**src/rtl/store_rmw_unit.sv**
```systemverilog
`default_nettype none
// ============================================================================
// Module   : store_rmw_unit
// Purpose  : Store engine for a word-only data memory without byte enables.
//            SW is issued as a single word write. SH/SB are performed as a
//            read-modify-write: read the word, splice in the new lane(s),
//            write the word back. Misaligned stores, the reserved store type
//            and memory requests that never see MemReady end with Err and
//            no write.
// Revision : 1.0 - initial release
// ----------------------------------------------------------------------------
// Ports
//   clk        in   1   clock, rising edge
//   rst_n      in   1   asynchronous active-low reset
//   Start      in   1   store request, sampled only in IDLE
//   StoreType  in   2   00=SW 01=SH 10=SB 11=reserved
//   Addr       in  32   byte address
//   StoreData  in  32   store value (SH uses [15:0], SB uses [7:0])
//   MemAddr    out 32   word-aligned memory address
//   MemRead    out  1   memory read request
//   MemWrite   out  1   memory write request
//   MemWData   out 32   memory write word
//   MemRData   in  32   memory read word, valid with MemReady during READ
//   MemReady   in   1   memory accepts/completes the current request
//   Busy       out  1   high whenever not IDLE
//   Done       out  1   one-cycle completion pulse
//   Err        out  1   qualifies Done: store aborted, nothing written
// ============================================================================
module store_rmw_unit #(
  parameter int MAX_WAIT = 16
) (
  input  logic        clk,
  input  logic        rst_n,
  input  logic        Start,
  input  logic [1:0]  StoreType,
  input  logic [31:0] Addr,
  input  logic [31:0] StoreData,
  output logic [31:0] MemAddr,
  output logic        MemRead,
  output logic        MemWrite,
  output logic [31:0] MemWData,
  input  logic [31:0] MemRData,
  input  logic        MemReady,
  output logic        Busy,
  output logic        Done,
  output logic        Err
);

  // Counter is wide enough to hold MAX_WAIT-1.
  localparam int              CNT_W      = (MAX_WAIT > 1) ? $clog2(MAX_WAIT) : 1;
  localparam logic [CNT_W-1:0] WAIT_LIMIT = CNT_W'(MAX_WAIT - 1);

  localparam logic [1:0] ST_SW = 2'b00;
  localparam logic [1:0] ST_SH = 2'b01;
  localparam logic [1:0] ST_SB = 2'b10;

  typedef enum logic [1:0] {
    S_IDLE  = 2'd0,
    S_READ  = 2'd1,
    S_WRITE = 2'd2,
    S_DONE  = 2'd3
  } state_t;

  state_t           state;
  logic [1:0]       type_q;
  logic [1:0]       lane_q;   // Addr[1:0] of the captured store
  logic [15:0]      data_q;   // only the low half is ever merged
  logic [CNT_W-1:0] wait_cnt;

  logic             misaligned;

  // Reserved type is treated like a misaligned store: flagged, never issued.
  always_comb begin
    misaligned = 1'b0;
    case (StoreType)
      ST_SW:   misaligned = (Addr[1:0] != 2'b00);
      ST_SH:   misaligned = Addr[0];
      ST_SB:   misaligned = 1'b0;
      default: misaligned = 1'b1;
    endcase
  end

  // Replace the selected halfword or byte of the read word with store data.
  function automatic logic [31:0] merge_lane(
    input logic [31:0] word,
    input logic [15:0] data,
    input logic        is_half,
    input logic [1:0]  lane
  );
    logic [31:0] merged;
    merged = word;
    if (is_half) begin
      if (lane[1]) merged[31:16] = data;
      else         merged[15:0]  = data;
    end else begin
      case (lane)
        2'd0:    merged[7:0]   = data[7:0];
        2'd1:    merged[15:8]  = data[7:0];
        2'd2:    merged[23:16] = data[7:0];
        default: merged[31:24] = data[7:0];
      endcase
    end
    return merged;
  endfunction

  // Busy is decoded from state alone, so it stays Moore.
  assign Busy = (state != S_IDLE);

  always_ff @(posedge clk or negedge rst_n) begin
    if (!rst_n) begin
      state    <= S_IDLE;
      type_q   <= 2'b00;
      lane_q   <= 2'b00;
      data_q   <= 16'h0000;
      wait_cnt <= '0;
      MemAddr  <= 32'h0000_0000;
      MemWData <= 32'h0000_0000;
      MemRead  <= 1'b0;
      MemWrite <= 1'b0;
      Done     <= 1'b0;
      Err      <= 1'b0;
    end else begin
      // Done/Err are single-cycle: only the transition into DONE raises them.
      Done <= 1'b0;
      Err  <= 1'b0;

      case (state)
        S_IDLE: begin
          if (Start) begin
            MemAddr  <= {Addr[31:2], 2'b00};
            lane_q   <= Addr[1:0];
            data_q   <= StoreData[15:0];
            type_q   <= StoreType;
            wait_cnt <= '0;
            if (misaligned) begin
              state <= S_DONE;
              Done  <= 1'b1;
              Err   <= 1'b1;
            end else if (StoreType == ST_SW) begin
              state    <= S_WRITE;
              MemWrite <= 1'b1;
              MemWData <= StoreData;
            end else begin
              state   <= S_READ;
              MemRead <= 1'b1;
            end
          end
        end

        S_READ: begin
          // MemReady on the limit cycle still counts as a completed read.
          if (MemReady) begin
            MemRead  <= 1'b0;
            MemWrite <= 1'b1;
            MemWData <= merge_lane(MemRData, data_q, (type_q == ST_SH), lane_q);
            wait_cnt <= '0;
            state    <= S_WRITE;
          end else if (wait_cnt == WAIT_LIMIT) begin
            MemRead <= 1'b0;
            state   <= S_DONE;
            Done    <= 1'b1;
            Err     <= 1'b1;
          end else begin
            wait_cnt <= wait_cnt + CNT_W'(1);
          end
        end

        S_WRITE: begin
          if (MemReady) begin
            MemWrite <= 1'b0;
            state    <= S_DONE;
            Done     <= 1'b1;
          end else if (wait_cnt == WAIT_LIMIT) begin
            MemWrite <= 1'b0;
            state    <= S_DONE;
            Done     <= 1'b1;
            Err      <= 1'b1;
          end else begin
            wait_cnt <= wait_cnt + CNT_W'(1);
          end
        end

        S_DONE: begin
          // Start is deliberately not looked at here.
          state <= S_IDLE;
        end

        default: begin
          state    <= S_IDLE;
          MemRead  <= 1'b0;
          MemWrite <= 1'b0;
        end
      endcase
    end
  end

endmodule
`default_nettype wire

```
**config.mk**
```make
export PLATFORM = ihp-sg13g2
export DESIGN_NAME = store_rmw_unit
export DESIGN_NICKNAME = d
export VERILOG_FILES = /design/src/rtl/store_rmw_unit.sv
export SDC_FILE = /design/constraint.sdc
export NUM_CORES = 1
export LEC_CHECK = 0
export BUFFER_PORTS_ARGS = -buffer_cell sg13g2_buf_2
export CORE_UTILIZATION = 30
export CTS_CLUSTER_DIAMETER = 150
export CTS_CLUSTER_SIZE = 4
export DETAILED_ROUTE_END_ITERATION = 10
export SLEW_MARGIN = 10
export SYNTH_ARGS = -nofsm -noshare
export SYNTH_HDL_FRONTEND = slang
export SYNTH_SLANG_ARGS = --single-unit
```
**constraint.sdc**
```tcl
create_clock -name clk -period 3.1 [get_ports clk]
set_clock_uncertainty 0.2 [all_clocks]
set_input_delay 0.62 -clock clk [delete_from_list [all_inputs] [get_ports clk]]
set_output_delay 0.62 -clock clk [all_outputs]
set_load 0.02 [all_outputs]
```
; After elaboration in Yosys (flattened, before gate mapping)
; Index checks and enable logic that the tools add are counted.
[word_totals]
reg_bits = 92
output_inout_bits = 69
word_cells = 86
[classes]
addsub = 1
n_eq_ne = 17
mux = 43
reduce_logical = 14
[ops]
columns = cell, count
row1 = 2-to-1 mux 32 bit, 5
row2 = one-hot mux 32 bit (2 select lines), 1
row3 = 2-to-1 mux 16 bit, 2
row4 = 2-to-1 mux 8 bit, 4
row5 = 2-to-1 mux 4 bit, 4
row6 = 2-to-1 mux 1 bit, 14
row7 = 2-to-1 mux 2 bit, 6
row8 = "!= test 2 bit, second input constant", 6
row9 = one-hot mux 4 bit (3 select lines), 1
row10 = AND reduction 5 bit, 2
row11 = one-hot mux 1 bit (3 select lines), 3
row12 = "equality test 2 x 1 -> 1 bit, second input constant", 4
row13 = "equality test 2 bit, second input constant", 4
row14 = one-hot mux 2 bit (4 select lines), 1
row15 = zero test 2 bit, 3
row16 = "!= test 3 bit, second input constant", 2
row17 = AND reduction 6 bit, 1
row18 = nonzero test 2 bit, 3
row19 = "adder 4 x 1 -> 4 bit, second input constant", 1
row20 = "equality test 4 bit, second input constant", 1
row21 = one-hot mux 1 bit (2 select lines), 2
row22 = AND reduction 3 bit, 1
row23 = nonzero test 3 bit, 1
row24 = OR reduction 3 bit, 1
row25 = other kinds (2), 2

; Logic depth before layout (Yosys ltp)
; Gate-level depths: netlist of run 1.
[logic_depth]
ltp_word = 6
depth_mapped = 10
mapped_depth_nobuf = 5

; Worst setup path before layout of run 1
; OpenSTA, ideal clock, no wires.
[synth_path]
path_type = input port to flip-flop
startpoint = input StoreType[0]
endpoint = register MemWData[10]
setup_ns = 0.121
arrival_ns = 1.293
required_ns = 2.779
path_slack_ns = 1.486
cell_stages = 7
n_path_buf = 3
cell_sequence = or4_1 o21ai_1 buf_8 buf_16 buf_16 nor2_2 a21oi_2
[synth_via]
elab_chain_len = 4
word_cells_on_any_way = 7
cone_classes = eq/ne (4) / mux (1) / reduce/logical (2)
[synth_rtl]
columns = element, line_no
row1 = "start, declared", 35  ; input logic [1:0] StoreType,
row2 = "equality test 2 bit, or another cell as far along", 75  ; case (StoreType)
row3 = one-hot mux 1 bit (3 select lines), 75
row4 = != test 2 bit (no source line), n/a
row5 = AND reduction 5 bit (no source line) *, n/a
row6 = "end signal, assigned", 142  ; MemWData <= StoreData;
row7 = "end signal, assigned", 155  ; MemWData <= merge_lane(MemRData, data_q, (type_q == ST_SH), lane_q);
row8 = "end, declared", 41  ; output logic [31:0] MemWData,
; Mark *: on every way between the ends. The rest lies on a longest branch, timed or not.
; A chain may end at the register's enable or synchronous reset.

; Final worst setup path of run 1
[layout_path]
startpoint = input StoreType[0]
endpoint = register MemWData[13]
; Same word-level chain as after synthesis.

==> results of run 1 <==
## per-stage QoR
step / utilization / instances / setup WS [ns] / cell area [sq um]
after global routing: 0.378 / 643 / 1.10 / 10600
after detailed placement: 0.350 / 622 / 0.890 / 9810
final: 0.378 / 643 / 1.24 / 10600
after floorplan: - / 439 / 1.49 / 8550
after global placement: 0.350 / 622 / 0.917 / 9810
after CTS: 0.378 / 643 / 1.22 / 10600
## state kept, by name (all words and copies together), names as in the netlist
register / flops
wait_cnt: 4
MemRead: 1
data_q: 16
lane_q: 2
MemWrite: 1
MemWData: 32
type_q: 2
Err: 1
MemAddr: 30
Done: 1
state: 2
## worst paths after layout
| kind | start | end | slack [ns] | depth (start not counted) |
|---|---|---|---|---|
| setup / recovery | StoreType[0] | MemWData[13] | 1.24 | 8 |
| hold / removal | MemWData[1] | MemWData[1] | 0.08 | 2 |
| setup reg to reg | state[0] | MemWData[13] | 1.38 | 8 |
| hold reg to reg | MemWData[1] | MemWData[1] | 0.08 | 2 |
| max in group asynchronous | rst_n | MemAddr[4] | 1.67 | 4 |
| min in group asynchronous | rst_n | MemWData[27] | 0.37 | 1 |
## metal layers
layer | wire (um) | up-vias
Metal5 | 0 | -
Metal4 | 79 | 0
Metal3 | 9190 | 20
Metal2 | 10600 | 1660
Metal1 | - | 1981
## area by class of cell
type	count	area [sq um]
tie	2	14.5
multi-input combinational	277	3220
clock inverter	4	21.8
clock buffer	17	749
inverter	31	171
fill	1780	17400
sequential	92	4510
timing repair buffer	220	1900
## cell families (layout without fill, tap and decap cells)
family                 count (synthesis)  after routing
flip-flops                            92             92
AO/OA/AOI/OAI                        118            118
AND/OR/NAND/NOR                       94             94
buffers and inverters                 68            272
other                                  1              2
multiplexers                          65             65
## worst min-delay path, cell delays in order, from the launching register on
cell      delay, ns
dfrbpq_1       0.18
nand2_1        0.04
o21ai_1        0.04
## report_power, final
part	switching (mW)	internal [mW]
logic	0.989	0.828
registers	0.239	2.39
clock network	0.366	0.776
## cell usage in the layout, fill, tap and decap left out, types with 2 or more instances in the layout
| cell | netlist | routed |
|---|---|---|
| a21o_1 | 3 | 3 |
| a21oi_1 | 30 | 30 |
| a21oi_2 | 11 | 11 |
| a221oi_1 | 17 | 17 |
| a22oi_1 | 2 | 2 |
| buf_1 | 6 | 52 |
| buf_16 | 4 | 16 |
| buf_2 | 10 | 168 |
| dfrbpq_1 | 92 | 92 |
| inv_1 | 30 | 34 |
| mux2_1 | 65 | 65 |
| nand2_1 | 29 | 29 |
| nand2_2 | 2 | 2 |
| nand2b_1 | 5 | 5 |
| nand3_1 | 2 | 2 |
| nor2_1 | 24 | 24 |
| nor2_2 | 12 | 12 |
| nor2b_1 | 11 | 11 |
| nor3_1 | 2 | 2 |
| o21ai_1 | 55 | 55 |
| tielo | 1 | 2 |
==> flow_summary.toml, run 1 <==
[place]
hpwl_um = 16500
gp_congestion = 0.537
numPortBuffers = 168

[worst_hold_path]
hold_path.class = "reg2reg"

[floorplanning]
die-area_sq_um = 41500
die_h_um = 204
die_x_um = 204
taps = 0
ioPinCount = 171
rows = 44
start_util = 0.305
core_area_sq_um = 28000

[global_routing]
grt_max_degree = 17
use_metal3 = 0.106
track_usage = 0.0646
grt_overflow_total = 0
grtUsagemetal2 = 0.157
grt_busiest_layer = "Metal2"
grt_pass1_wl_um = 29400
use_metal4 = 0
grt_pass1_vias = 4071
antenna_found_initial = 0

[sta]
final_hold_viol_count = 0
rsz0062_at_grt = "no"
drv_fanout = 1
min_period_ns = 1.86
timing.fmax_mhz = 537
maxSlewHeadroom = 0.817
finalCritPeriodShare = 0.601
finalSetupViolations = 0
whs_ns = 0.0827
slew_viol_final = 0
finalSetupTns_ns = 0
tightestPinTransition_ns = 0.459

[synthesis]
syn_avg_cell_area_sq_um = 19.5
synthSimpleGateAreaFrac = 0.0936
yosysWarnings = 1
seq_area_frac_synth = 0.527
synth_mux_area_frac = 0.138
synthTopCellsByArea = "dfrbpq_1, mux2_1, o21ai_1, a21oi_1, a221oi_1"
ys_top_cells_by_count = "dfrbpq_1, mux2_1, o21ai_1, a21oi_1, inv_1"
synth_area_sq_um = 8550
yosys.area.top_type_share = 0.527
synth_cells = 438
synth_comb_area_leader = "compound AO/OA/AOI/OAI gates"
synth_compound_area_frac = 0.145
ys_types = 31
synth.most_common_cell = "dfrbpq_1"
synth_ff_type = "dfrbpq_1"
ys_seq_elements = 92
synth_xor_area_frac = 0
synth_largest_area_cell = "dfrbpq_1"

[route]
drtIter0Drc = 162
antenna_left = 0
drc_errors = 0
via_per_inst = 5.69
routed_wl_um = 19900
drt_first_pass_iters = 4
vias = 3661
wl_per_cell_um = 31.0

[critical_path]
critPathMaxStageDelay_ns = 0.23
cp_slowest_cell = "or4_1"
worst-path-buf-inv = 4
crit_chain = "buf_2 > or4_1 > o21ai_1 > buf_1 > buf_1 > buf_1 > nor2_1 > a21oi_1"
startpoint_type = "input pin"
path_max_fanout = 8
path_common_cell = "buf_1"
arrival_ns = 1.83
endpoint_kind = "flop"
crit_family = "buffers and inverters"
worstPathRequired_ns = 3.07
crit_type = "in2reg"

[clock_network]
cts_inserted_buffers = 17
clkSlewWorstSetupHoldPaths_ns = 0.03
cts-root-buf = "buf_8"
clock_sinks = 92
post_cts_resized = 0
cts_tree = "done"
post-cts-setup-buffer-count = 0
hold_buffers = 0
clock_latency_ns = 0.30
htreeDepth = 4
clock_path_buffers = 2

[cells_and_area]
num-nets-final = 743
syn2layout_area_growth_pct = 23.8
drive_gt1_frac = 0.331
antennaDiodeCount = 0

[power_and_ir_drop]
p_leak_nw = 1160
vdd_drop_max_uv = 4360
p_per_area_nw_per_um2 = 528
power_mw = 5.59

[outcome]
failed_checks = "max-fanout violations"
status = "finished, violations left"

[flow_run]
cap_viol_max_count = 0
(Power assumes the default switching activity.)
==> inputs of run 2 (changes only) <==
--- a/config.mk
+++ b/config.mk
@@ -5,6 +5,7 @@
 export SDC_FILE = /design/constraint.sdc
 export NUM_CORES = 1
 export LEC_CHECK = 0
+export ABC_AREA = 1
 export BUFFER_PORTS_ARGS = -buffer_cell sg13g2_buf_2
 export CORE_UTILIZATION = 30
 export CTS_CLUSTER_DIAMETER = 150
==> constraint.sdc (replaced) <==
create_clock -name clk -period 1.5 [get_ports clk]
set_clock_uncertainty 0.2 [all_clocks]
set_input_delay 0.3 -clock clk [delete_from_list [all_inputs] [get_ports clk]]
set_output_delay 0.3 -clock clk [all_outputs]
set_load 0.02 [all_outputs]
==> run 2 against run 1 <==
The run still ends with max-fanout violations unresolved. First-iteration DRC count increased by 32%. Area after synthesis increased by 8.7%. Clock power increased by 110%. Cell count increased by 40%. Die area increased by 7.2%. Combinational power increased to 2.9 times the previous value. Non-clock buffer count increased by 72. Hold slack got worse by 0.081 ns. Core utilization increased by 4.0 points. Global-route usage increased by 1.0 points. Flip-flop and latch count unchanged. Register-to-register slack got worse by 1.2 ns. Largest power group unchanged. Highest routed layer unchanged.
==> flow_summary.toml, run 2 <==
[synthesis]
ys_seq_elements = 92
yosysWarnings = 1
synth.most_common_cell = "nand2_1"
yosys.area.top_type_share = 0.485
ys_types = 24
seq_area_frac_synth = 0.485
synth_ff_type = "dfrbpq_1"
synth_cells = 626
ys_top_cells_by_count = "nand2_1, dfrbpq_1, nor2_1, nand3_1, mux2_1"
syn_avg_cell_area_sq_um = 14.8
synth_largest_area_cell = "dfrbpq_1"
synth_area_sq_um = 9290
synthTopCellsByArea = "dfrbpq_1, nand2_1, nand3_1, nor2_1, mux2_1"

[floorplanning]
die-area_sq_um = 44500
start_util = 0.304
die_h_um = 211
die_x_um = 211
rows = 46
taps = 0
ioPinCount = 171
core_area_sq_um = 30500

[critical_path]
crit_type = "reg2reg"
startpoint_type = "flop"
endpoint_kind = "flop"
path_max_fanout = 8
worstPathRequired_ns = 1.49
rr_worst_depth = 8
r2r_start = "lane_q[0]"
r2r_slack_ns = 0.15
arrival_ns = 1.34
reg2reg_to = "MemWData[11]"

[route]
antenna_left = 0
drtIter0Drc = 214
wl_per_cell_um = 27.4
via_per_inst = 5.45
routed_wl_um = 24700
drc_errors = 0
vias = 4921
drt_first_pass_iters = 4

[cells_and_area]
num-nets-final = 1003
drive_gt1_frac = 0.285
multi_input_area_sq_um = 4210
reg.largest.list = "MemWData x32, MemAddr x30, data_q x16"
largest_reg_flops = 32
largest_register = "MemWData"
final_cell_mix = "buf_2, nand2_1, dfrbpq_1"
fin_cells = 903
seq_area_sq_um = 4510
fill_cells = 1927
final_common_cell = "buf_2"
final_area_sq_um = 12700
syn2layout_area_growth_pct = 37.2
antennaDiodeCount = 0

[sta]
min_period_ns = 1.35
slew_viol_final = 0
finalSetupViolations = 0
whs_ns = 0.00211
rsz0062_at_grt = "no"
tightestPinTransition_ns = 0.244
finalCritPeriodShare = 0.901
timing.fmax_mhz = 740
final_hold_viol_count = 0
drv_fanout = 1
maxSlewHeadroom = 0.903
finalSetupTns_ns = 0

[global_routing]
grt_pass1_wl_um = 37200
grt_overflow_total = 0
grt_max_degree = 17
grt_pass1_vias = 5226
track_usage = 0.0748
antenna_found_initial = 0

[place]
dpl.cell_count = 834
numPortBuffers = 168
placed_area_sq_um = 11200
gp_congestion = 0.513
hpwl_um = 19800

[power_and_ir_drop]
p_leak_nw = 1200
vdd_drop_max_uv = 15700
power_mw = 13.0
p_per_area_nw_per_um2 = 1020

[clock_network]
htreeDepth = 4
clock_sinks = 92
cts_tree = "done"
clkSlewWorstSetupHoldPaths_ns = 0.03
cts-root-buf = "buf_8"
clock_path_buffers = 2
cts_inserted_buffers = 17
clock_latency_ns = 0.30

[outcome]
status = "finished, violations left"
failed_checks = "max-fanout violations"

[worst_hold_path]
hold_path.class = "in2reg"
min_from = "StoreData[7]"
hold_depth = 3
holdPathEnd = "data_q[7]"

[flow_run]
cap_viol_max_count = 0
[run 2: cell count changes after synthesis, moves of 16 or more]
cell and change:
nand3_1 +73, a221oi_1 -17, nand2b_2 +18, mux2_1 -32, o21ai_1 -33, a21oi_1 -16
nor2_1 +67, nor2b_1 +17, nand2_1 +104
[run 2: how the worst max path moves through the flow]
stage,from,end,slack (ns)
finish,lane_q[0],MemWData[11],0.15
global route,lane_q[0],MemWData[26],0.006
CTS,state[1],MemWData[12],0.09
detailed placement,StoreType[1],MemWData[17],-0.006
global placement,StoreType[1],MemWData[19],0.01
floorplan,Start,MemWData[28],0.22
[run 2: worst max-delay path, stage by stage, from the launching register on]
cell	delay, ns
dfrbpq_1	0.29
inv_1	0.08
nor2_1	0.18
buf_2	0.17
nand2_1	0.08
nand3_1	0.05
nand3_1	0.09
nand2_1	0.06
nand2_1	0.05
[run 2: metal layers]
layer / up-vias / global-route usage / wire (um)
Metal1: 2622 / - / -
Metal2: 2203 / 0.186 / 13100
Metal3: 96 / 0.120 / 11100
Metal4: 0 / 0 / 578
Metal5: - / 0 / 0
[run 2: cell type report]
cell class / count / area share
repair buffers: 292 / 0.238
tie cells: 2 / 0.00114
inverters: 37 / 0.0165
multi-input cells: 459 / 0.330
clock buffers: 17 / 0.0588
flip-flops and latches: 92 / 0.354
clock inverters: 4 / 0.00171
[run 2: what timing repair did]
item	CTS	global route
hold endpoints to repair	48	0
endpoints found under the setup margin	0	5
hold buffers	48	0
resized for setup	0	3
setup buffers	0	0
[run 2: cells by family (layout without fill, tap and decap cells)]
kind of cell           count (synthesis)  after routing  synth area share
flip-flops                            92             92             0.485
other                                  1              2          0.000781
multiplexers                          33             33            0.0644
AO/OA/AOI/OAI                         42             42            0.0433
AND/OR/NAND/NOR                      384            384             0.344
buffers and inverters                 74            350            0.0619
[run 2: where the power goes]
part,switching [mW],internal (mW)
Sequential,0.400,4.98
Combinational,2.91,2.29
Clock,0.774,1.60
[run 2: per-stage QoR]
stage,util,setup slack [ns]
2_1_floorplan,-,0.222
3_3_place_gp,0.366,0.0143
3_5_place_dp,0.366,-0.00595
4_1_cts,0.417,0.0865
6_report,0.417,0.148
5_1_grt,0.417,0.00572
==> inputs of run 3 (changes only) <==
==> constraint.sdc (replaced) <==
create_clock -name clk -period 1.5 [get_ports clk]
set_clock_uncertainty 0.2 [all_clocks]
set_input_delay 0.15 -clock clk [delete_from_list [all_inputs] [get_ports clk]]
set_output_delay 0.15 -clock clk [all_outputs]
set_load 0.02 [all_outputs]
==> run 3 against run 2 <==
The run still ends with max-fanout violations unresolved. Worst setup slack worse by 0.064 ns. Register-to-register slack hardly changed. Global-route usage increased by 0.15 points. Power is 0.11% lower. Combinational power barely moved. Hold slack improved by 0.047 ns. Flip-flop and latch count stayed put. Critical path type is now in2reg. Critical endpoint is now MemWData[22]. Largest power group unchanged.
==> flow_summary.toml, run 3 (same netlist as run 2, synthesis figures left out) <==
[worst_hold_path]
hold_path.class = "in2reg"

[cells_and_area]
syn2layout_area_growth_pct = 45.8
num-nets-final = 1057
drive_gt1_frac = 0.256
reg.largest.list = "MemWData x32, MemAddr x30, data_q x16"
largest_reg_flops = 32
final_common_cell = "buf_2"
final_area_sq_um = 13500
final_cell_mix = "buf_2, nand2_1, dlygate4sd3_1"
finish.utilization = 0.444
antennaDiodeCount = 0
largest_register = "MemWData"

[global_routing]
grt_pass1_wl_um = 38100
grt_overflow_total = 0
antenna_found_initial = 0
track_usage = 0.0762
grt_max_degree = 17
grt_pass1_vias = 5387

[place]
placed_area_sq_um = 11100
gp_congestion = 0.518
pre_cts_ws_ns = 0.0728
hpwl_um = 19700
numPortBuffers = 168

[sta]
drv_fanout = 1
worst_slack_ns = 0.0846
finalSetupViolations = 0
timing.fmax_mhz = 707
tightestPinTransition_ns = 0.249
rsz0062_at_grt = "no"
min_period_ns = 1.42
maxSlewHeadroom = 0.901
finalCritPeriodShare = 0.944
finalSetupTns_ns = 0
final_hold_viol_count = 0
slew_viol_final = 0

[critical_path]
critPathMaxStageDelay_ns = 0.38
crit_chain = "dlygate4sd3_1 > buf_2 > nor2_1 > nand2_1 > a21oi_2 > buf_2 > buf_1 > nand3_1 > nor2_1 > nor2b_1"
worstPathRequired_ns = 1.48
crit_family = "buffers and inverters"
arrival_ns = 1.40
path_max_fanout = 5
endpoint_kind = "flop"
crit_type = "in2reg"
cp_slowest_cell = "dlygate4sd3_1"
worst-path-buf-inv = 4
startpoint_type = "input pin"

[clock_network]
clock_sinks = 92
cts-root-buf = "buf_8"
cts_inserted_buffers = 17
clock_path_buffers = 2
clock_latency_ns = 0.30
cts_tree = "done"
clkSlewWorstSetupHoldPaths_ns = 0.03
htreeDepth = 4

[route]
wl_per_cell_um = 26.3
vias = 5067
antenna_left = 0
wl_metal3_um = 10900
metal4_wirelength_um = 398
via_per_inst = 5.29
wl_metal2_um = 13800
drtIter0Drc = 223
drt_first_pass_iters = 4
routed_wl_um = 25200
drc_errors = 0

[floorplanning]
start_util = 0.304
die_h_um = 211
die-area_sq_um = 44500
die_x_um = 211
rows = 46
ioPinCount = 171
taps = 0
core_area_sq_um = 30500

[outcome]
status = "finished, violations left"
failed_checks = "max-fanout violations"

[power_and_ir_drop]
p_leak_nw = 1160
vdd_drop_max_uv = 17800
power_mw = 13.0
p_per_area_nw_per_um2 = 956

[flow_run]
cap_viol_max_count = 0
run 3: metrics by stage:
stage / cells / hold WS, ns
2_1_floorplan: 627 / 0.0470
3_3_place_gp: 834 / 0.0776
3_5_place_dp: 834 / 0.0777
4_1_cts: 954 / 0.0150
5_1_grt: 957 / 0.0779
6_report: 957 / 0.0493
run 3: where the power goes:
part | switching, mW | internal, mW
combinational | 2.92 | 2.28
clock | 0.760 | 1.60
sequential | 0.411 | 4.98
total | 4.09 | 8.86
run 3: what timing repair did:
item,4_1_cts,5_1_grt
setup buffers,0,3
hold endpoints to repair,100,0
resized for setup,0,4
endpoints found under the setup margin,0,22
hold buffers,99,0
run 3: cell type report:
class	instances	area, sq um
clock buffer	17	749
clock inverter	4	21.8
fill	1879	17000
inverter	37	210
multi-input combinational	459	4210
sequential	92	4510
tie	2	14.5
timing repair buffer	346	3840
run 3: final timing paths:
kind | startpoint | end | slack (ns) | cells after the start
max in group asynchronous | rst_n | MemAddr[29] | 0.37 | 5
min | MemRData[26] | MemWData[26] | 0.05 | 7
min reg2reg | MemRead | MemRead | 0.08 | 2
max | StoreType[1] | MemWData[22] | 0.08 | 10
min in group asynchronous | rst_n | data_q[6] | 0.26 | 2
max reg2reg | type_q[1] | MemWData[22] | 0.14 | 10
run 3: metal layers:
| metal | vias up | part of all wire | GRT usage |
|---|---|---|---|
| Metal1 | 2735 | - | - |
| Metal2 | 2260 | 0.55 | 0.193 |
| Metal3 | 72 | 0.43 | 0.120 |
| Metal4 | 0 | 0.016 | 0 |
| Metal5 | - | 0 | 0 |
run 3: worst min-delay path, stage by stage:
cell	delay, ns
buf_2	0.06
inv_1	0.03
nand3_1	0.08
nand3_1	0.05
nor2b_1	0.04
nor2_1	0.07
nor2b_1	0.04
